### config.mk
export PLATFORM = asap7
export DESIGN_NAME = rope_flash_reader
export DESIGN_NICKNAME = d
export VERILOG_FILES = /design/src/rtl/rope_flash_reader.sv
export SDC_FILE = /design/constraint.sdc
export NUM_CORES = 1
export LEC_CHECK = 0
export BUFFER_PORTS_ARGS = -buffer_cell BUFx4_ASAP7_75t_R
export CAP_MARGIN = 40
export CORE_ASPECT_RATIO = 0.75
export CORE_MARGIN = 2
export CORE_UTILIZATION = 35
export CORNER = WC
export DETAILED_ROUTE_END_ITERATION = 10
export SLEW_MARGIN = 20
export SYNTH_ARGS = -nofsm -noshare
export SYNTH_HDL_FRONTEND = slang
export SYNTH_SLANG_ARGS = --single-unit
### constraint.sdc
# times in ps, capacitances in fF
create_clock -name SIM_CLK -period 615 [get_ports SIM_CLK]
set_input_delay 123 -clock SIM_CLK [delete_from_list [all_inputs] [get_ports SIM_CLK]]
set_output_delay 123 -clock SIM_CLK [all_outputs]
set_load 1 [all_outputs]
### src/rtl/rope_flash_reader.sv
// rtl/rope_flash_reader.sv - core-rope flash read sequencer with last-word buffer (optional ROPE_PARITY_CHECK_EN)
module rope_flash_reader #(
    parameter int SETUP_CYCLES   = 1,
    parameter int ACCESS_CYCLES  = 120,
    parameter int RECOVER_CYCLES = 2
) (
    input  logic        SIM_CLK,
    input  logic        SIM_RST,
    input  logic        req_valid,
    output logic        req_ready,
    input  logic [16:0] req_addr,
    output logic        rsp_valid,
    input  logic        rsp_ready,
    output logic [15:0] rsp_data,
    output logic        rsp_hit,
    output logic        parity_err,
    output logic [16:0] flash_a,
    output logic        flash_ce_n,
    output logic        flash_oe_n,
    output logic        flash_we_n,
    input  logic [15:0] flash_dq
);

    typedef enum logic [2:0] {
        S_IDLE,
        S_SETUP,
        S_ACCESS,
        S_RESP,
        S_RECOVER
    } state_t;

    localparam logic [7:0] SETUP_LD   = 8'(SETUP_CYCLES - 1);
    localparam logic [7:0] ACCESS_LD  = 8'(ACCESS_CYCLES - 1);
    localparam logic [7:0] RECOVER_LD = 8'(RECOVER_CYCLES - 1);

    state_t      state_q;
    logic [7:0]  cnt_q;
    logic        req_ready_q;
    logic        rsp_valid_q;
    logic [15:0] rsp_data_q;
    logic        rsp_hit_q;
    logic        perr_q;
    logic [16:0] flash_a_q;
    logic        ce_n_q;
    logic        oe_n_q;
    logic        buf_valid_q;
    logic [16:0] buf_addr_q;
    logic [15:0] buf_data_q;

    // Parity status of the word being captured and of the buffered word
    logic        cap_perr;
    logic        buf_perr;

`ifdef ROPE_PARITY_CHECK_EN
    assign cap_perr = ~^flash_dq;
    assign buf_perr = ~^buf_data_q;
`else
    assign cap_perr = 1'b0;
    assign buf_perr = 1'b0;
`endif

    assign req_ready  = req_ready_q;
    assign rsp_valid  = rsp_valid_q;
    assign rsp_data   = rsp_data_q;
    assign rsp_hit    = rsp_hit_q;
    assign parity_err = perr_q;
    assign flash_a    = flash_a_q;
    assign flash_ce_n = ce_n_q;
    assign flash_oe_n = oe_n_q;
    assign flash_we_n = 1'b1;

    // Read sequencer: accept, buffer lookup, strobe timing, response hold, recovery
    always_ff @(posedge SIM_CLK) begin
        if (SIM_RST) begin
            state_q     <= S_IDLE;
            cnt_q       <= 8'd0;
            req_ready_q <= 1'b0;
            rsp_valid_q <= 1'b0;
            rsp_data_q  <= 16'd0;
            rsp_hit_q   <= 1'b0;
            perr_q      <= 1'b0;
            flash_a_q   <= 17'd0;
            ce_n_q      <= 1'b1;
            oe_n_q      <= 1'b1;
            buf_valid_q <= 1'b0;
            buf_addr_q  <= 17'd0;
            buf_data_q  <= 16'd0;
        end else begin
            case (state_q)
                S_IDLE: begin
                    if (req_ready_q && req_valid) begin
                        req_ready_q <= 1'b0;
                        if (buf_valid_q && (req_addr == buf_addr_q)) begin
                            // rsp_valid follows one edge later, raised in S_RESP
                            rsp_data_q <= buf_data_q;
                            rsp_hit_q  <= 1'b1;
                            perr_q     <= buf_perr;
                            state_q    <= S_RESP;
                        end else begin
                            flash_a_q <= req_addr;
                            cnt_q     <= SETUP_LD;
                            state_q   <= S_SETUP;
                        end
                    end else begin
                        req_ready_q <= 1'b1;
                    end
                end
                S_SETUP: begin
                    if (cnt_q == 8'd0) begin
                        ce_n_q  <= 1'b0;
                        oe_n_q  <= 1'b0;
                        cnt_q   <= ACCESS_LD;
                        state_q <= S_ACCESS;
                    end else begin
                        cnt_q <= cnt_q - 8'd1;
                    end
                end
                S_ACCESS: begin
                    if (cnt_q == 8'd0) begin
                        rsp_data_q  <= flash_dq;
                        rsp_hit_q   <= 1'b0;
                        rsp_valid_q <= 1'b1;
                        perr_q      <= cap_perr;
                        ce_n_q      <= 1'b1;
                        oe_n_q      <= 1'b1;
                        // A word with bad parity must never be replayed from the buffer
                        buf_valid_q <= ~cap_perr;
                        buf_addr_q  <= flash_a_q;
                        buf_data_q  <= flash_dq;
                        state_q     <= S_RESP;
                    end else begin
                        cnt_q <= cnt_q - 8'd1;
                    end
                end
                S_RESP: begin
                    if (!rsp_valid_q) begin
                        rsp_valid_q <= 1'b1;
                    end else if (rsp_ready) begin
                        rsp_valid_q <= 1'b0;
                        if (rsp_hit_q) begin
                            req_ready_q <= 1'b1;
                            state_q     <= S_IDLE;
                        end else begin
                            cnt_q   <= RECOVER_LD;
                            state_q <= S_RECOVER;
                        end
                    end
                end
                S_RECOVER: begin
                    if (cnt_q == 8'd0) begin
                        req_ready_q <= 1'b1;
                        state_q     <= S_IDLE;
                    end else begin
                        cnt_q <= cnt_q - 8'd1;
                    end
                end
                default: begin
                    state_q <= S_IDLE;
                end
            endcase
        end
    end

endmodule

### asap7_excerpts/config.mk
# Excerpt of asap7/config.mk
# A value set with ?= is a default, which the design's own settings replace.
export DONT_USE_CELLS          = *x1p*_ASAP7* *xp*_ASAP7*
export DONT_USE_CELLS          += SDF* ICG*
export IO_PLACER_H             ?= M4
export IO_PLACER_V             ?= M5
export PLACE_DENSITY ?= 0.60
export MIN_ROUTING_LAYER       ?= M2
export MIN_CLK_ROUTING_LAYER   ?= M4
export MAX_ROUTING_LAYER       ?= M7
### asap7_excerpts/tech.lef
# Excerpt of asap7/lef/asap7_tech_1x_201209.lef
LAYER M2
  TYPE ROUTING ;
  DIRECTION HORIZONTAL ;
  WIDTH 0.018 ;
  PITCH 0.045 0.036 ;
END M2
LAYER M3
  TYPE ROUTING ;
  DIRECTION VERTICAL ;
  PITCH 0.036 ;
  WIDTH 0.018 ;
END M3
LAYER M4
  TYPE ROUTING ;
  DIRECTION HORIZONTAL ;
  PITCH 0.048 ;
  WIDTH 0.024 ;
END M4
LAYER M5
  TYPE ROUTING ;
  DIRECTION VERTICAL ;
  PITCH 0.048 ;
  WIDTH 0.024 ;
END M5
LAYER M6
  TYPE ROUTING ;
  DIRECTION HORIZONTAL ;
  PITCH 0.064 ;
  WIDTH 0.032 ;
END M6
LAYER M7
  TYPE ROUTING ;
  DIRECTION VERTICAL ;
  PITCH 0.064 ;
  WIDTH 0.032 ;
  TYPE ROUTING ;
  DIRECTION VERTICAL ;
END M7
# Excerpt of asap7/lef/asap7sc7p5t_28_R_1x_220121a.lef
SITE asap7sc7p5t
  CLASS CORE ;
  SIZE 0.054 BY 0.270 ;
END asap7sc7p5t
### asap7_excerpts/setRC.tcl
# Excerpt of asap7/setRC.tcl
# kohm/um and fF/um, for estimates until the routed wires are extracted.
set_layer_rc -layer M2 -resistance 4.62311E-02 -capacitance 1.84542E-01
set_layer_rc -layer M3 -resistance 3.63251E-02 -capacitance 1.53955E-01
set_layer_rc -layer M4 -resistance 2.03083E-02 -capacitance 1.89434E-01
set_layer_rc -layer M5 -resistance 1.93005E-02 -capacitance 1.71593E-01
set_layer_rc -layer M6 -resistance 1.18619E-02 -capacitance 1.76146E-01
set_layer_rc -layer M7 -resistance 1.25311E-02 -capacitance 1.47030E-01
set_wire_rc -signal -resistance 3.23151E-02 -capacitance 1.73323E-01
set_wire_rc -clock -resistance 5.13971E-02 -capacitance 1.44549E-01
### asap7_excerpts/cells.lib
/* Parts of the Liberty data used for synthesis and timing (excerpt, values as in the source). It
   holds, for a selection of cell families, the type with the most instances after synthesis of run
   1. It also covers part of the worst setup path after layout of run 1. Delay tables are given for
   some arcs of that path. Further tables are examples, with their first few index points only. All
   files have the units and conditions of the first. Everything else is left out. */
/* asap7/lib/NLDM/asap7sc7p5t_INVBUF_RVT_SS_nldm_220122.lib.gz */
library (asap7sc7p5t_INVBUF_RVT_SS_nldm_211120) {
  delay_model : table_lookup;
  capacitive_load_unit (1,ff);
  leakage_power_unit : "1pW";
  time_unit : "1ps";
  voltage_unit : "1V";
  input_threshold_pct_fall : 50;
  input_threshold_pct_rise : 50;
  nom_temperature : 100;
  nom_voltage : 0.63;
  output_threshold_pct_fall : 50;
  output_threshold_pct_rise : 50;
  slew_lower_threshold_pct_fall : 10;
  slew_lower_threshold_pct_rise : 10;
  slew_upper_threshold_pct_fall : 90;
  slew_upper_threshold_pct_rise : 90;
  operating_conditions (PVT_0P63V_100C) {
    process : 1;
    temperature : 100;
    voltage : 0.63;
  }
  cell (BUFx2_ASAP7_75t_R) {
    area : 0.0729;
    leakage_power () {
      value : 1885.9;
    }
    pin (Y) {
      direction : output;
      function : "A";
    }
    pin (A) {
      direction : input;
      capacitance : 0.5065;
      rise_capacitance : 0.5065;
      fall_capacitance : 0.506375;
    }
  }
}
/* asap7/lib/NLDM/asap7sc7p5t_OA_RVT_SS_nldm_211120.lib.gz */
library (asap7sc7p5t_OA_RVT_SS_nldm_211120) {
  lu_table_template (delay_template_7x7_x1) {
    variable_1 : input_net_transition;
    variable_2 : total_output_net_capacitance;
  }
  cell (OA211x2_ASAP7_75t_R) {
    area : 0.11664;
    leakage_power () {
      value : 2244.72;
    }
    pin (Y) {
      direction : output;
      function : "(A1 * B * C) + (A2 * B * C)";
    }
    pin (A1) {
      direction : input;
      capacitance : 0.452518;
      rise_capacitance : 0.450054;
      fall_capacitance : 0.452518;
    }
    pin (A2) {
      direction : input;
      capacitance : 0.481403;
      rise_capacitance : 0.481403;
      fall_capacitance : 0.480953;
    }
    pin (B) {
      direction : input;
      capacitance : 0.364942;
      rise_capacitance : 0.364942;
      fall_capacitance : 0.359935;
    }
    pin (C) {
      direction : input;
      capacitance : 0.375156;
      rise_capacitance : 0.375156;
      fall_capacitance : 0.368269;
    }
  }
  cell (OA21x2_ASAP7_75t_R) {
    area : 0.10206;
    pin (Y) {
      direction : output;
      function : "(A1 * B) + (A2 * B)";
      timing () {
        related_pin : "A2";
        timing_sense : positive_unate;
        timing_type : combinational;
        cell_rise (delay_template_7x7_x1) {
          index_1 ("5, 10, 20, 40, 80, 160, 320");
          index_2 ("1.44, 2.88, 5.76, 11.52, 23.04, 46.08, 92.16");
          values ( \
            "29.5848, 35.3592, 45.4641, 64.3641, 101.466, 175.329, 322.85", \
            "31.1378, 36.9426, 47.0642, 66.0335, 103.02, 176.994, 324.393", \
            "34.4244, 40.1702, 50.2731, 69.1992, 106.305, 180.182, 327.698", \
            "40.7443, 46.4653, 56.5357, 75.4078, 112.544, 186.43, 333.962", \
            "50.5105, 56.3339, 66.6191, 85.5884, 122.577, 196.467, 344.012", \
            "64.0367, 69.9439, 80.5234, 99.415, 136.62, 210.302, 357.714", \
            "82.2653, 89.0499, 99.8085, 118.842, 156.047, 230.186, 377.94" \
          );
        }
      }
    }
    pin (A1) {
      direction : input;
      capacitance : 0.513005;
      rise_capacitance : 0.508331;
      fall_capacitance : 0.513005;
    }
    pin (A2) {
      direction : input;
      capacitance : 0.542924;
      rise_capacitance : 0.542924;
      fall_capacitance : 0.542145;
    }
    pin (B) {
      direction : input;
      capacitance : 0.531608;
      rise_capacitance : 0.531608;
      fall_capacitance : 0.525547;
    }
  }
}
/* asap7/lib/NLDM/asap7sc7p5t_SEQ_RVT_SS_nldm_220123.lib */
library (asap7sc7p5t_SEQ_RVT_SS_nldm_220123) {
  power_lut_template (passive_power_template_7x1) {
    variable_1 : input_transition_time;
  }
  cell (DFFHQNx1_ASAP7_75t_R) {
    area : 0.2916;
    leakage_power () {
      value : 3148.24;
    }
    pin (QN) {
      direction : output;
      function : "IQN";
    }
    pin (CLK) {
      direction : input;
      capacitance : 0.446638;
      rise_capacitance : 0.446567;
      fall_capacitance : 0.446638;
      internal_power () {
        when : "(!D * !QN)";
        fall_power (passive_power_template_7x1) {
          index_1 ("5, 10, 20");
          values ( \
            "0.451302, 0.449199, 0.445102" \
          );
        }
      }
    }
    pin (D) {
      direction : input;
      capacitance : 0.524726;
      rise_capacitance : 0.524726;
      fall_capacitance : 0.518657;
    }
    ff (IQN,IQNN) {
      clocked_on : "CLK";
      next_state : "!D";
    }
  }
}
/* asap7/lib/NLDM/asap7sc7p5t_SIMPLE_RVT_SS_nldm_211120.lib.gz */
library (asap7sc7p5t_SIMPLE_RVT_SS_nldm_211120) {
  lu_table_template (delay_template_7x7_x1) {
    variable_1 : input_net_transition;
    variable_2 : total_output_net_capacitance;
  }
  cell (AND2x2_ASAP7_75t_R) {
    area : 0.08748;
    pin (Y) {
      direction : output;
      function : "(A * B)";
      timing () {
        related_pin : "B";
        timing_sense : positive_unate;
        timing_type : combinational;
        cell_rise (delay_template_7x7_x1) {
          index_1 ("5, 10, 20, 40, 80, 160, 320");
          index_2 ("1.44, 2.88, 5.76, 11.52, 23.04, 46.08, 92.16");
          values ( \
            "27.9971, 33.6814, 43.6938, 62.556, 99.6417, 173.513, 321.044", \
            "29.6422, 35.3243, 45.3045, 64.2141, 101.282, 175.126, 322.664", \
            "32.8624, 38.5289, 48.544, 67.4141, 104.511, 178.392, 325.949", \
            "39.1545, 44.7979, 54.791, 73.6516, 110.788, 184.788, 332.309", \
            "48.3686, 54.1786, 64.3634, 83.3068, 120.4, 194.307, 341.884", \
            "61.0362, 67.081, 77.093, 96.362, 133.583, 207.427, 354.98", \
            "77.367, 84.0879, 94.6544, 113.627, 150.68, 225.064, 372.528" \
          );
        }
      }
    }
    pin (A) {
      direction : input;
      capacitance : 0.447496;
      rise_capacitance : 0.447496;
      fall_capacitance : 0.437154;
    }
    pin (B) {
      direction : input;
      capacitance : 0.490388;
      rise_capacitance : 0.489888;
      fall_capacitance : 0.490388;
    }
  }
  cell (NAND2x1_ASAP7_75t_R) {
    area : 0.08748;
    leakage_power () {
      value : 1019.9;
    }
    pin (Y) {
      direction : output;
      function : "(!A) + (!B)";
    }
    pin (A) {
      direction : input;
      capacitance : 0.924899;
      rise_capacitance : 0.924899;
      fall_capacitance : 0.89242;
    }
    pin (B) {
      direction : input;
      capacitance : 0.924444;
      rise_capacitance : 0.924352;
      fall_capacitance : 0.924444;
    }
  }
}
# [After elaboration in Yosys (flattened, before gate mapping)]
# Cells that the tools add are included.
[classes] addsub=1 eq_ne=16 mux=38 bitwise=1 reduce_logical=18
[op_table] cell="$mux 8" n=7
[op_table] cell="$mux 16" n=3
[op_table] cell="$pmux 16 s2" n=1
[op_table] cell="$pmux 8 s4" n=1
[op_table] cell="$ne 2x2->1 const B" n=11
[op_table] cell="$mux 3" n=7
[op_table] cell="$eq 17x17->1" n=1
[op_table] cell="$pmux 3 s5" n=1
[op_table] cell="$mux 1" n=12
[op_table] cell="$logic_not 8->1" n=1
[op_table] cell="$pmux 1 s2" n=4
[op_table] cell="$sub 8x1->8 const B" n=1
[op_table] cell="$reduce_and 7->1" n=1
[op_table] cell="$eq 3x2->1 const B" n=2
[op_table] cell="$reduce_and 3->1" n=2
[op_table] cell="$reduce_and 6->1" n=1
[op_table] cell="$reduce_bool 2->1" n=3
[op_table] cell="$reduce_and 5->1" n=1
[op_table] cell="$reduce_and 2->1" n=2
[op_table] cell="$reduce_and 4->1" n=1
[op_table] cell="$reduce_bool 4->1" n=1
[op_table] cell="$eq 3x1->1 const B" n=1
[op_table] cell="$eq 3x3->1 const B" n=1
[op_table] cell="$logic_not 3->1" n=1
[op_table] cell="other kinds (6)" n=7
[word_totals] reg_bits=83 output_inout_bits=40

# [Logic depth before layout (Yosys ltp)]
# Gate-level depths: netlist of run 1.
[depth] ltp_word=5 mapped_depth=10

# [Worst setup path before layout of run 1]
# OpenSTA, ideal clock, no wires.
[synth_path] path_kind="input port to flip-flop" startpoint="input req_addr[15]" endpoint="register flash_a_q[10] (netlist: flash_a[10])" setup_time_ps=26.8 arrival_ps=457.9 required_ps=588.2 setup_slack_ps=130.3 path_stages=8 path_cell_list="OA22x2 > AND5x2 > AND5x2 > AO21x1 > BUFx6f > BUFx2 > OA211x2 > BUFx6f"
[synth_via] elab_chain_len=4
[synth_rtl] item="start: declaration" line_no="11" rtl="input logic [16:0] req_addr,"
[synth_rtl] item="$eq 17x17->1" line_no="93" rtl="if (buf_valid_q && (req_addr == buf_addr_q)) begin"
[synth_rtl] item="$logic_and 1x1->1" line_no="93"
[synth_rtl] item="$not 1->1 (no line)"
[synth_rtl] item="$reduce_and 3->1 (no line)"
[synth_rtl] item="end signal: assignment" line_no="100" rtl="flash_a_q <= req_addr;"
[synth_rtl] item="end: declaration" line_no="43" rtl="logic [16:0] flash_a_q;"
# No other way between the ends.
# A chain may end at the register's enable or synchronous reset.

# [Final worst setup path of run 1]
[layout_path] startpoint="register cnt_q[0]" endpoint="register rsp_data_q[6] (netlist: rsp_data[6])"
[layout_via] elab_chain_len=3
[layout_rtl] item="start: declaration" line_no="37" rtl="logic [7:0] cnt_q;"
[layout_rtl] item="start signal: assignment" line_no="115" rtl="cnt_q <= cnt_q - 8'd1;"
[layout_rtl] item="start signal: assignment" line_no="132" rtl="cnt_q <= cnt_q - 8'd1;"
[layout_rtl] item="start signal: assignment" line_no="154" rtl="cnt_q <= cnt_q - 8'd1;"
[layout_rtl] item="$logic_not 8->1" line_no="119" rtl="if (cnt_q == 8'd0) begin"
[layout_rtl] item="$ne 2x2->1 (no line)"
[layout_rtl] item="$reduce_and 4->1 (no line)"
[layout_rtl] item="end signal: assignment" line_no="95" rtl="rsp_data_q <= buf_data_q;"
[layout_rtl] item="end signal: assignment" line_no="120" rtl="rsp_data_q <= flash_dq;"
[layout_rtl] item="end: declaration" line_no="40" rtl="logic [15:0] rsp_data_q;"
# No other way between the ends.

# [Cells and area after synthesis of run 1, for the excerpt's cell types]
[synth_cells_by_type] cell="DFFHQNx1" n=82 total_area_um2=23.911
[synth_cells_by_type] cell="NAND2x1" n=73 total_area_um2=6.386
[synth_cells_by_type] cell="OA211x2" n=71 total_area_um2=8.281
[synth_cells_by_type] cell="BUFx2" n=66 total_area_um2=4.811
[synth_cells_by_type] cell="OA21x2" n=21 total_area_um2=2.143
[synth_cells_by_type] cell="AND2x2" n=10 total_area_um2=0.875
[synth_cells_by_type] cell="other types (33)" n=180 total_area_um2=17.802
[synth_cells_by_type] cell="total" n=503 total_area_um2=64.210

# [Cell delays on the worst setup path of the routed design of run 1]
# Extracted parasitics: loads include the wires, and delays are computed at the effective capacitance, not at the whole load.
[layout_path_start] path_kind="flip-flop to flip-flop" launch_clk_at_ps=95.1
[layout_path_arcs] cell="DFFHQNx1" arc="CLK -> QN" edges="rise -> rise" input_wire_delay_ps=0.0 input_slew_ps=39.0 fanout=7 load_cap_fF=5.55 cell_delay_ps=120.1
[layout_path_arcs] cell="AND4x1" arc="C -> Y" edges="rise -> rise" input_wire_delay_ps=0.7 input_slew_ps=97.2 fanout=6 load_cap_fF=5.98 cell_delay_ps=97.6
[layout_path_arcs] cell="AND2x2" arc="B -> Y" edges="rise -> rise" input_wire_delay_ps=1.1 input_slew_ps=98.9 fanout=4 load_cap_fF=4.88 cell_delay_ps=63.9
[layout_path_arcs] cell="AND2x4" arc="B -> Y" edges="rise -> rise" input_wire_delay_ps=1.0 input_slew_ps=45.3 fanout=4 load_cap_fF=4.54 cell_delay_ps=42.1
[layout_path_arcs] cell="AO31x2" arc="B -> Y" edges="rise -> rise" input_wire_delay_ps=0.3 input_slew_ps=25.2 fanout=1 load_cap_fF=1.16 cell_delay_ps=38.3
[layout_path_arcs] cell="BUFx6f" arc="A -> Y" edges="rise -> rise" input_wire_delay_ps=0.1 input_slew_ps=18.4 fanout=33 load_cap_fF=27.10 cell_delay_ps=47.0
[layout_path_arcs] cell="OA211x2" arc="B -> Y" edges="rise -> rise" input_wire_delay_ps=11.4 input_slew_ps=84.4 fanout=1 load_cap_fF=0.66 cell_delay_ps=54.1
[layout_path_arcs] cell="OA21x2" arc="A2 -> Y" edges="rise -> rise" input_wire_delay_ps=0.1 input_slew_ps=23.6 fanout=1 load_cap_fF=0.58 cell_delay_ps=32.1
[layout_path_end] arrival_ps=604.9 required_ps=690.1 setup_slack_ps=85.2

==> reports/qor.yml, run 1 <==
run_status:
  status: "completed"
critical_path:
  regToRegSetupSlack_ps: 85
  reg2reg_to: "rsp_data[6]"
  worstRegToRegCells: 7
  cp-start-kind: "flip-flop"
  cp.required_ps: 690
  crit_path_start: "cnt_q[0]"
  worstPathMaxFanout: 33
  cp.arrival_ps: 605
  path_class: "reg2reg"
  r2r-start: "cnt_q[0]"
  end_kind: "flip-flop"
clock_tree:
  cts_hold_buf: 0
  cts_tree: "done"
  postCtsSetupBuffers: 0
  clockRootBuffer: "BUFx4"
  cts_max_level: 3
  cts_buffers: 9
  cts.repair.resized: 0
  cts.path.max_buffers: 2
  clkSinkCount: 82
  clock_latency_ps: 95
  clkTransAtPathRegs_ps: 39
finish:
  finalNonFillerCells: 592
  utilization: 0.3903
  drive_above_1_share: 0.4350
  nets: 540
  n_antenna_cell: 0
  n_fill_cell: 816
  area.growth.synth_to_final_pct: 7.199
floorplan:
  initial_core_util: 0.3641
  coreArea_sq_um: 176.4
  die_w_microns: 19.64
  die-area_sq_um: 308.9
  die_h_microns: 15.73
  ioPinCount: 77
  num_rows: 42
power:
  irDropWorstVdd_mv: 2.391
  leakagePower_nw: 979.6
  power_w: 0.0005501
  p_per_area_nw_per_um2: 7992
yosys:
  ys.flop_type: "DFFHQNx1"
  async_flop_share: 0
  synth_seq_area_share: 0.3724
  yosysTopAreaCell: "DFFHQNx1"
  synthDistinctLibCells: 39
  syn_nets: 540
  ys_seq_elements: 82
  syn_area_sq_um: 64.21
  synthTopCellsByCount: "DFFHQNx1 (82), NAND2x1 (73), OA211x2 (71)"
  syn_avg_cell_area_sq_um: 0.1277
  synth-warning-count: 1
  synth.most_common_cell: "DFFHQNx1"
  synth.top_cells.by_area: "DFFHQNx1 (37%), OA211x2 (13%), NAND2x1 (9.9%)"
  synth_top_area_share: 0.3724
  syn_inst: 503
global_routing:
  grt_pass1_vias: 3736
  grt_usage: 0.04835
  grt_max_degree: 43
  gr-total-overflow: 0
  grt_pass1_wl_microns: 1940
timing:
  fin_skew_ps: 7.052
  hold_viol: 0
  setup_viol: 0
  fmax_mhz: 1888
  finalCritPeriodShare: 0.8614
  worst_pin_slew_ps: 211.3
  drv_slew: 0
  rsz0062_at_grt: "no"
  finalSetupTns_ps: 0
  fin_ws_ps: 85.23
  finalCriticalPeriod_ps: 529.8
  slew_headroom: 0.3397
routing:
  drtAntennaViolNets: 0
  wire_per_inst_microns: 2.098
  viasPerCell: 7.010
  vias: 4150
  routed_wirelength_microns: 1242
  drt_iter0_markers: 112
  first_pass_iters: 4
  drc_errors: 0
worst_hold_path:
  hold-path-endpoint: "cnt_q[0]"
  hold_path.class: "in2reg"
  hold_depth: 2
  min_from: "SIM_RST"
placed_design:
  port_buffers: 74
  dp_cells: 576
  globalplace.congestion: 0.5632
  pre_cts_ws_ps: 84.06
  hpwlAfterDp_microns: 886.1
job:
  cap_violations: 0
worst max-delay path by stage:
| stage | end | cells after the start |
|---|---|---|
| detailed placement | cnt_q[7] | 7 |
| global placement | cnt_q[7] | 7 |
| floorplan | flash_a[10] | 8 |
| CTS | rsp_data[6] | 7 |
| finish | rsp_data[6] | 7 |
| global route | rsp_data[7] | 7 |
per-layer routing:
| metal | GRT usage | wire length [microns] | vias to the layer above |
|---|---|---|---|
| M1 | - | - | 1633 |
| M2 | 0.1115 | 519 | 2218 |
| M3 | 0.08131 | 522 | 245 |
| M4 | 0.02702 | 141 | 54 |
| M5 | 0.01858 | 59 | 0 |
| M6 | 0 | 0 | 0 |
| M7 | 0 | 0 | - |
where the power goes:
group	switching (W)	internal, W	leakage, nW
Sequential	0.0000275	0.000183	212
Combinational	0.000122	0.000125	729
Clock	0.0000432	0.0000485	38.2
metrics by stage:
stage          cell area, sq um  hold slack, ps
2_1_floorplan             64.21           98.30
3_3_place_gp              66.73           103.0
3_5_place_dp              66.73           103.0
4_1_cts                   68.83           58.78
5_1_grt                   68.83           57.11
6_report                  68.83           61.58
kinds of logic after synthesis:
| kind of cell | share of synthesized area |
|---|---|
| compound gates | 0.2287 |
| xor+xnor | 0.02520 |
| buf+inv | 0.1619 |
| flops | 0.3724 |
| other cells | 0.001362 |
| simple gates | 0.2105 |
registers in the layout (all words and copies together), names as in the netlist:
name         count
state_q          3
buf_valid_q      1
flash_a         17
buf_data_q      16
buf_addr_q      17
rsp_hit          1
flash_oe_n       1
rsp_valid        1
req_ready        1
rsp_data        16
cnt_q            8
area by class of cell:
| class | instances | area, sq um | share of cell area |
|---|---|---|---|
| sequential | 82 | 23.91 | 0.3474 |
| multi-input combinational | 277 | 29.83 | 0.4334 |
| timing repair buffer | 80 | 8.209 | 0.1193 |
| clock buffer | 14 | 1.954 | 0.02838 |
| tie | 2 | 0.08748 | 0.001271 |
| clock inverter | 2 | 0.1458 | 0.002118 |
| inverter | 51 | 2.245 | 0.03262 |
| tap | 84 | 2.449 | 0.03559 |
placed cells by master (no fill, tap or decap), types with 2 or more instances in the layout:
master	instances
OA21x2	21
AND4x1	5
AOI211x1	3
AOI21x1	4
OR4x1	2
OAI21x1	4
BUFx4	83
AO21x1	7
INVx3	2
OA211x2	71
OR3x1	5
AOI22x1	3
BUFx2	2
XNOR2x2	2
AND2x2	10
OA22x2	2
BUFx6f	2
AND3x1	9
NAND2x1	73
AO32x1	4
NOR2x1	22
AND5x2	2
OR2x2	4
DFFHQNx1	82
NAND3x1	6
BUFx10	2
XOR2x2	7
BUFx3	2
INVx1	50
worst max-delay path, stage by stage, from the launching register on:
cell and delay (ps):
DFFHQNx1 120, AND4x1 98, AND2x2 64, AND2x4 42, AO31x2 38, BUFx6f 47
OA211x2 54, OA21x2 32
No activity file was read; power rests on OpenSTA's default activity.
==> run 2, diff against run 1 <==
Settings changed: CORE_UTILIZATION 35 to 40.
==> run 2 against run 1 <==
Global-route usage grew 0.60 points. Combinational power is essentially flat. Highest routed layer unchanged. Sequential cell count is the same. Largest power group unchanged. Final cell count grew 0.17%. Setup slack gained 15 ps. Critical path type unchanged. Hold slack gained 2.9 ps. Largest cell class unchanged. Via count shrank 1.5%.
==> reports/qor.yml, run 2 (same netlist as run 1, synthesis figures left out) <==
run_status:
  status: "completed"  # unchanged
placed_design:
  hpwlAfterDp_microns: 890.5  # was 886.1 microns
  port_buffers: 74  # unchanged
  globalplace.congestion: 0.5510  # was 0.5632
power:
  irDropWorstVdd_mv: 2.409  # was 2.391 mV
  power_w: 0.0005424  # was 0.0005501 W
  leakagePower_nw: 976.1  # was 979.6 nW
  p_per_area_nw_per_um2: 7890  # was 7992 nW/um^2
finish:
  n_antenna_cell: 0  # unchanged
  drive_above_1_share: 0.4405  # was 0.4350
  nets: 546  # was 540
  n_fill_cell: 777  # was 816
  area.growth.synth_to_final_pct: 7.062  # was 7.199%
  mostFrequentLayoutCell: "BUFx4"  # unchanged
  layout_common_cells: "BUFx4 (83), DFFHQNx1 (82), NAND2x1 (73)"  # unchanged
routing:
  routed_wirelength_microns: 1229  # was 1242 microns
  dr_wl_m3_microns: 542  # was 522 microns
  top_layer_used: "M5"  # unchanged
  wire_per_inst_microns: 2.073  # was 2.098 microns
  viasPerCell: 6.890  # was 7.010
  vias: 4086  # was 4150
  drt_iter0_markers: 137  # was 112
  first_pass_iters: 3  # was 4
  wl_m4_microns: 106  # was 141 microns
  drtAntennaViolNets: 0  # unchanged
  drc_errors: 0  # unchanged
  route.layer.m2.wl_microns: 532  # was 519 microns
timing:
  worst_pin_slew_ps: 207.9  # was 211.3 ps
  fmax_mhz: 1941  # was 1888 MHz
  finalCritPeriodShare: 0.8376  # was 0.8614
  finalCriticalPeriod_ps: 515.1  # was 529.8 ps
  finalSetupTns_ps: 0  # unchanged
  fin_skew_ps: 6.430  # was 7.052 ps
  rsz0062_at_grt: "no"  # unchanged
  drv_slew: 0  # unchanged
  hold_viol: 0  # unchanged
  setup_viol: 0  # unchanged
  slew_headroom: 0.3503  # was 0.3397
critical_path:
  path_class: "reg2reg"  # unchanged
  cp.required_ps: 709  # was 690 ps
  cp.arrival_ps: 609  # was 605 ps
  worstPathMaxFanout: 27  # was 33
  cp-start-kind: "flip-flop"  # unchanged
  critPathMaxStageDelay_ps: 102  # was 120 ps
  cp_cell_sequence: "OA22x2 > AND5x2 > AND5x2 > AO31x2 > BUFx2 > NOR2x1 > OA21x2"  # was AND4x1 > AND2x2 > AND2x4 > AO31x2 > BUFx6f > OA211x2 > OA21x2
  end_kind: "flip-flop"  # unchanged
  cpMaxStageDelayCell: "DFFHQNx1"  # unchanged
  crit_top_cell: "AND5x2"
global_routing:
  grt_max_degree: 42  # was 43
  grt_pass1_vias: 3788  # was 3736
  gr-total-overflow: 0  # unchanged
  grt_pass1_wl_microns: 1965  # was 1940 microns
  grt_usage: 0.05432  # was 0.04835
clock_tree:
  clkTransAtPathRegs_ps: 38  # was 39 ps
  clkSinkCount: 82  # unchanged
  clockRootBuffer: "BUFx4"  # unchanged
  cts_hold_buf: 0  # unchanged
  cts.path.max_buffers: 2  # unchanged
  clock_latency_ps: 94  # was 95 ps
  postCtsSetupBuffers: 0  # unchanged
  cts_tree: "done"  # unchanged
  cts_max_level: 3  # unchanged
  cts.repair.resized: 0  # unchanged
  cts_buffers: 9  # unchanged
floorplan:
  die_w_microns: 18.63  # was 19.64 microns
  die-area_sq_um: 278.9  # was 308.9 sq um
  ioPinCount: 77  # unchanged
  initial_core_util: 0.4093  # was 0.3641
  num_rows: 40  # was 42
  die_h_microns: 14.97  # was 15.73 microns
  coreArea_sq_um: 156.9  # was 176.4 sq um
worst_hold_path:
  hold_path.class: "in2reg"  # unchanged
job:
  cap_violations: 0  # unchanged
## run 2: routing by layer
layer	GRT usage	vias up
M1	-	1645
M7	0	-
M2	0.1307	2187
M3	0.09163	197
M5	0.01849	0
M4	0.02789	57
M6	0	0
## run 2: through the flow
step	instances	worst slack (ps)	utilization	instance area [sq um]	hold slack (ps)
floorplan	503	130.3	-	64.21	98.30
global placement	578	55.79	0.4267	66.94	102.8
detailed placement	578	51.56	0.4267	66.94	104.3
CTS	593	100.2	0.4382	68.74	59.73
global route	593	83.26	0.4382	68.74	56.06
finish	593	99.89	0.4382	68.74	64.49
## run 2: final timing paths
path	slack, ps	depth (start not counted)	from	end
max	100	7	buf_addr_q[6]	rsp_data[13]
min	64	2	SIM_RST	cnt_q[0]
max reg2reg	100	7	buf_addr_q[6]	rsp_data[13]
min reg2reg	104	2	buf_valid_q	buf_valid_q
## run 2: area by class of cell
| cell class | instances | area (sq um) | area share |
|---|---|---|---|
| Multi-Input combinational cell | 277 | 29.83 | 0.4339 |
| Sequential cell | 82 | 23.91 | 0.3478 |
| Timing Repair Buffer | 86 | 8.529 | 0.1241 |
| Tap cell | 80 | 2.333 | 0.03393 |
| Inverter | 51 | 2.245 | 0.03266 |
| Clock buffer | 13 | 1.604 | 0.02333 |
| Clock inverter | 2 | 0.2041 | 0.002969 |
| Tie cell | 2 | 0.08748 | 0.001273 |
## run 2: worst max-delay path, delay by kind of cell (launching register included)
kind | cells | cell delay [ps]
AOI/OAI and AO/OA | 3 | 183
DFF | 1 | 102
and+or+nand+nor | 3 | 147
buffers and inverters | 1 | 75
## run 2: power by group
group | leakage (nW) | internal [W] | switching (W)
Clock | 32.1 | 0.0000395 | 0.0000432
Sequential | 212 | 0.000183 | 0.0000264
Combinational | 732 | 0.000127 | 0.000122
Total | 976 | 0.000349 | 0.000192
==> run 3, diff against run 2 <==
Settings changed: ABC_AREA set to 1.
Clock period 615 ps to 470 ps, I/O delays scaled along.
==> run 3 against run 2 <==
Power is 84% higher. Count of clock-buffer cells in the layout did not move. Final cell count is 36% higher. Sequential share of layout area is 7.8 points lower.
==> reports/qor.yml, run 3 <==
timing:
  setup_viol: 0  # unchanged
  drv_slew: 0  # unchanged
  fin_skew_ps: 7.011  # was 6.430 ps
  worst_pin_slew_ps: 199.4  # was 207.9 ps
  finalCriticalPeriod_ps: 457.9  # was 515.1 ps
  finalCritPeriodShare: 0.9743  # was 0.8376
  slew_headroom: 0.3769  # was 0.3503
  fin_ws_ps: 12.07  # was 99.89 ps
  finalSetupTns_ps: 0  # unchanged
  hold_viol: 0  # unchanged
  fmax_mhz: 2184  # was 1941 MHz
critical_path:
  regToRegSetupSlack_ps: 12  # was 100 ps
  cp_cell_sequence: "INVx5 > BUFx2 > AO21x1 > NOR2x1 > INVx1 > AND3x1 > NAND2x1 > AOI21x1"  # was OA22x2 > AND5x2 > AND5x2 > AO31x2 > BUFx2 > NOR2x1 > OA21x2
  cp-start-kind: "flip-flop"  # unchanged
  reg2reg_to: "cnt_q[2]"  # was rsp_data[13]
  cp.arrival_ps: 530  # was 609 ps
  crit_family: "buffers and inverters"  # was compound AO/OA/AOI/OAI gates
  critPathMaxStageDelay_ps: 127  # was 102 ps
  path_class: "reg2reg"  # unchanged
  r2r-start: "state_q[1]"  # was buf_addr_q[6]
  cpMaxStageDelayCell: "DFFHQNx2"  # was DFFHQNx1
  path_buf_inv: 3  # was 1
  worstPathMaxFanout: 17  # was 27
  cp.required_ps: 542  # was 709 ps
  worstRegToRegCells: 8  # was 7
  end_kind: "flip-flop"  # unchanged
yosys:
  syn_inst: 624  # was 503
  synthTopCellsByCount: "INVx1 (97), DFFHQNx1 (82), AOI21x1 (65)"  # was DFFHQNx1 (82), NAND2x1 (73), OA211x2 (71)
  async_flop_share: 0  # unchanged
  synth-warning-count: 1  # unchanged
  synthDistinctLibCells: 40  # was 39
  syn_area_sq_um: 74.65  # was 64.21 sq um
  ys.flop_type: "DFFHQNx1"  # unchanged
  synth_top_area_share: 0.3203  # was 0.3724
  yosysTopAreaCell: "DFFHQNx1"  # unchanged
  synth_seq_area_share: 0.3203  # was 0.3724
  synth.most_common_cell: "INVx1"  # was DFFHQNx1
  synth.top_cells.by_area: "DFFHQNx1 (32%), AOI21x1 (10%), OAI21x1 (8.1%)"  # was DFFHQNx1 (37%), OA211x2 (13%), NAND2x1 (9.9%)
  syn_nets: 661  # was 540
  syn_avg_cell_area_sq_um: 0.1196  # was 0.1277 sq um
  ys_seq_elements: 82  # unchanged
run_status:
  status: "completed"  # unchanged
floorplan:
  initial_core_util: 0.4092  # was 0.4093
  die_w_microns: 19.77  # was 18.63 microns
  num_rows: 43  # was 40
  ioPinCount: 77  # unchanged
  coreArea_sq_um: 182.4  # was 156.9 sq um
  die-area_sq_um: 313.0  # was 278.9 sq um
  die_h_microns: 15.83  # was 14.97 microns
finish:
  utilization: 0.4869  # was 0.4382
  nets: 751  # was 546
  final_cell_area_sq_um: 88.82  # was 68.74 sq um
  drive_above_1_share: 0.3060  # was 0.4405
  n_antenna_cell: 0  # unchanged
  mostFrequentLayoutCell: "INVx1"  # was BUFx4
  layout_common_cells: "INVx1 (96), BUFx4 (84), DFFHQNx1 (79)"  # was BUFx4 (83), DFFHQNx1 (82), NAND2x1 (73)
  area.growth.synth_to_final_pct: 18.98  # was 7.062%
  finalNonFillerCells: 805  # was 593
  regArea_sq_um: 23.95  # was 23.91 sq um
  multi_input_comb_area_sq_um: 42.57  # was 29.83 sq um
  n_fill_cell: 963  # was 777
placed_design:
  place_area_sq_um: 84.18  # was 66.94 sq um
  globalplace.congestion: 0.5509  # was 0.5510
  pre_cts_ws_ps: 2.893  # was 51.56 ps
  hpwlAfterDp_microns: 1240  # was 890.5 microns
  dp_cells: 778  # was 578
  port_buffers: 74  # unchanged
routing:
  dr_wl_m3_microns: 723  # was 542 microns
  wl_m4_microns: 184  # was 106 microns
  routed_wirelength_microns: 1678  # was 1229 microns
  route.layer.m2.wl_microns: 716  # was 532 microns
  vias: 5480  # was 4086
  drtAntennaViolNets: 0  # unchanged
  drt_iter0_markers: 72  # was 137
  drc_errors: 0  # unchanged
  viasPerCell: 6.807  # was 6.890
  wire_per_inst_microns: 2.084  # was 2.073 microns
  first_pass_iters: 3  # unchanged
job:
  cap_violations: 0  # unchanged
global_routing:
  grt_max_degree: 61  # was 42
  grt_pass1_wl_microns: 2595  # was 1965 microns
  gr-total-overflow: 0  # unchanged
  grt_usage: 0.06501  # was 0.05432
  grt_pass1_vias: 4989  # was 3788
clock_tree:
  cts_buffers: 9  # unchanged
  cts.path.max_buffers: 2  # unchanged
  clkSinkCount: 82  # unchanged
  clockRootBuffer: "BUFx4"  # unchanged
  cts_hold_buf: 0  # unchanged
  clock_latency_ps: 98  # was 94 ps
  cts_tree: "done"  # unchanged
  cts_max_level: 3  # unchanged
  clkTransAtPathRegs_ps: 47  # was 38 ps
power:
  leakagePower_nw: 1154  # was 976.1 nW
  irDropWorstVdd_mv: 4.944  # was 2.409 mV
  p_per_area_nw_per_um2: 11260  # was 7890 nW/um^2
worst_hold_path:
  min_from: "flash_dq[9]"  # was SIM_RST
  hold-path-endpoint: "buf_data_q[9]"  # was cnt_q[0]
  hold_depth: 2  # unchanged
  hold_path.class: "in2reg"  # unchanged
-- run 3: layout make-up --
cell class              count  area share
clock buffers              13     0.03004
clock inverters             3     0.01083
inverters                 104     0.05351
multi-input cells         397      0.4793
flip-flops and latches     82      0.2697
well taps                  86     0.02823
tie cells                   2   0.0009849
repair buffers            118      0.1274
-- run 3: worst max-delay path by stage --
stage	start	end	cells past startpoint
2_1_floorplan	cnt_q[0]	cnt_q[4]	8
3_3_place_gp	req_addr[6]	cnt_q[4]	12
3_5_place_dp	req_addr[6]	cnt_q[4]	12
4_1_cts	cnt_q[1]	buf_addr_q[11]	8
5_1_grt	buf_addr_q[1]	flash_a[10]	10
6_report	state_q[1]	cnt_q[2]	8
-- run 3: metrics by stage --
| step | hold slack [ps] | total power [W] |
|---|---|---|
| finish | 36.24 | 0.0009999 |
| global route | 25.01 | 0.001038 |
| CTS | 32.15 | 0.0009851 |
| detailed placement | 78.91 | 0.0008235 |
| global placement | 77.36 | 0.0008193 |
| floorplan | 75.57 | 0.0007332 |
-- run 3: logic make-up (layout without fill, tap and decap cells) --
logic type / after synthesis / count (layout) / synth area share
AO/OA/AOI/OAI: 207 / 207 / 0.3043
flip-flops: 82 / 82 / 0.3203
buffers and inverters: 143 / 238 / 0.1082
AND/OR/NAND/NOR: 181 / 181 / 0.2467
other: 2 / 2 / 0.001172
XOR/XNOR: 9 / 9 / 0.01934
-- run 3: report_power, final --
| part | switching, W | internal, W | leakage, nW |
|---|---|---|---|
| sequential | 0.0000361 | 0.000249 | 215 |
| clock | 0.0000677 | 0.0000981 | 61.1 |
| combinational | 0.000319 | 0.000228 | 878 |
| total | 0.000423 | 0.000576 | 1150 |
-- run 3: routing by layer --
layer  track usage  share of wire  vias to the layer above
M7               0              0                        -
M6               0              0                        0
M5         0.01453          0.032                        0
M4         0.03564           0.11                       57
M3          0.1124           0.43                      274
M2          0.1568           0.43                     2949
M1               -              -                     2200
-- run 3: what timing repair did --
| item | 4_1_cts | 5_1_grt |
|---|---|---|
| gates resized for setup | 0 | 8 |
| setup buffers | 0 | 10 |
| endpoints found under the hold margin | 0 | 0 |
| endpoints found under the setup margin | 0 | 70 |
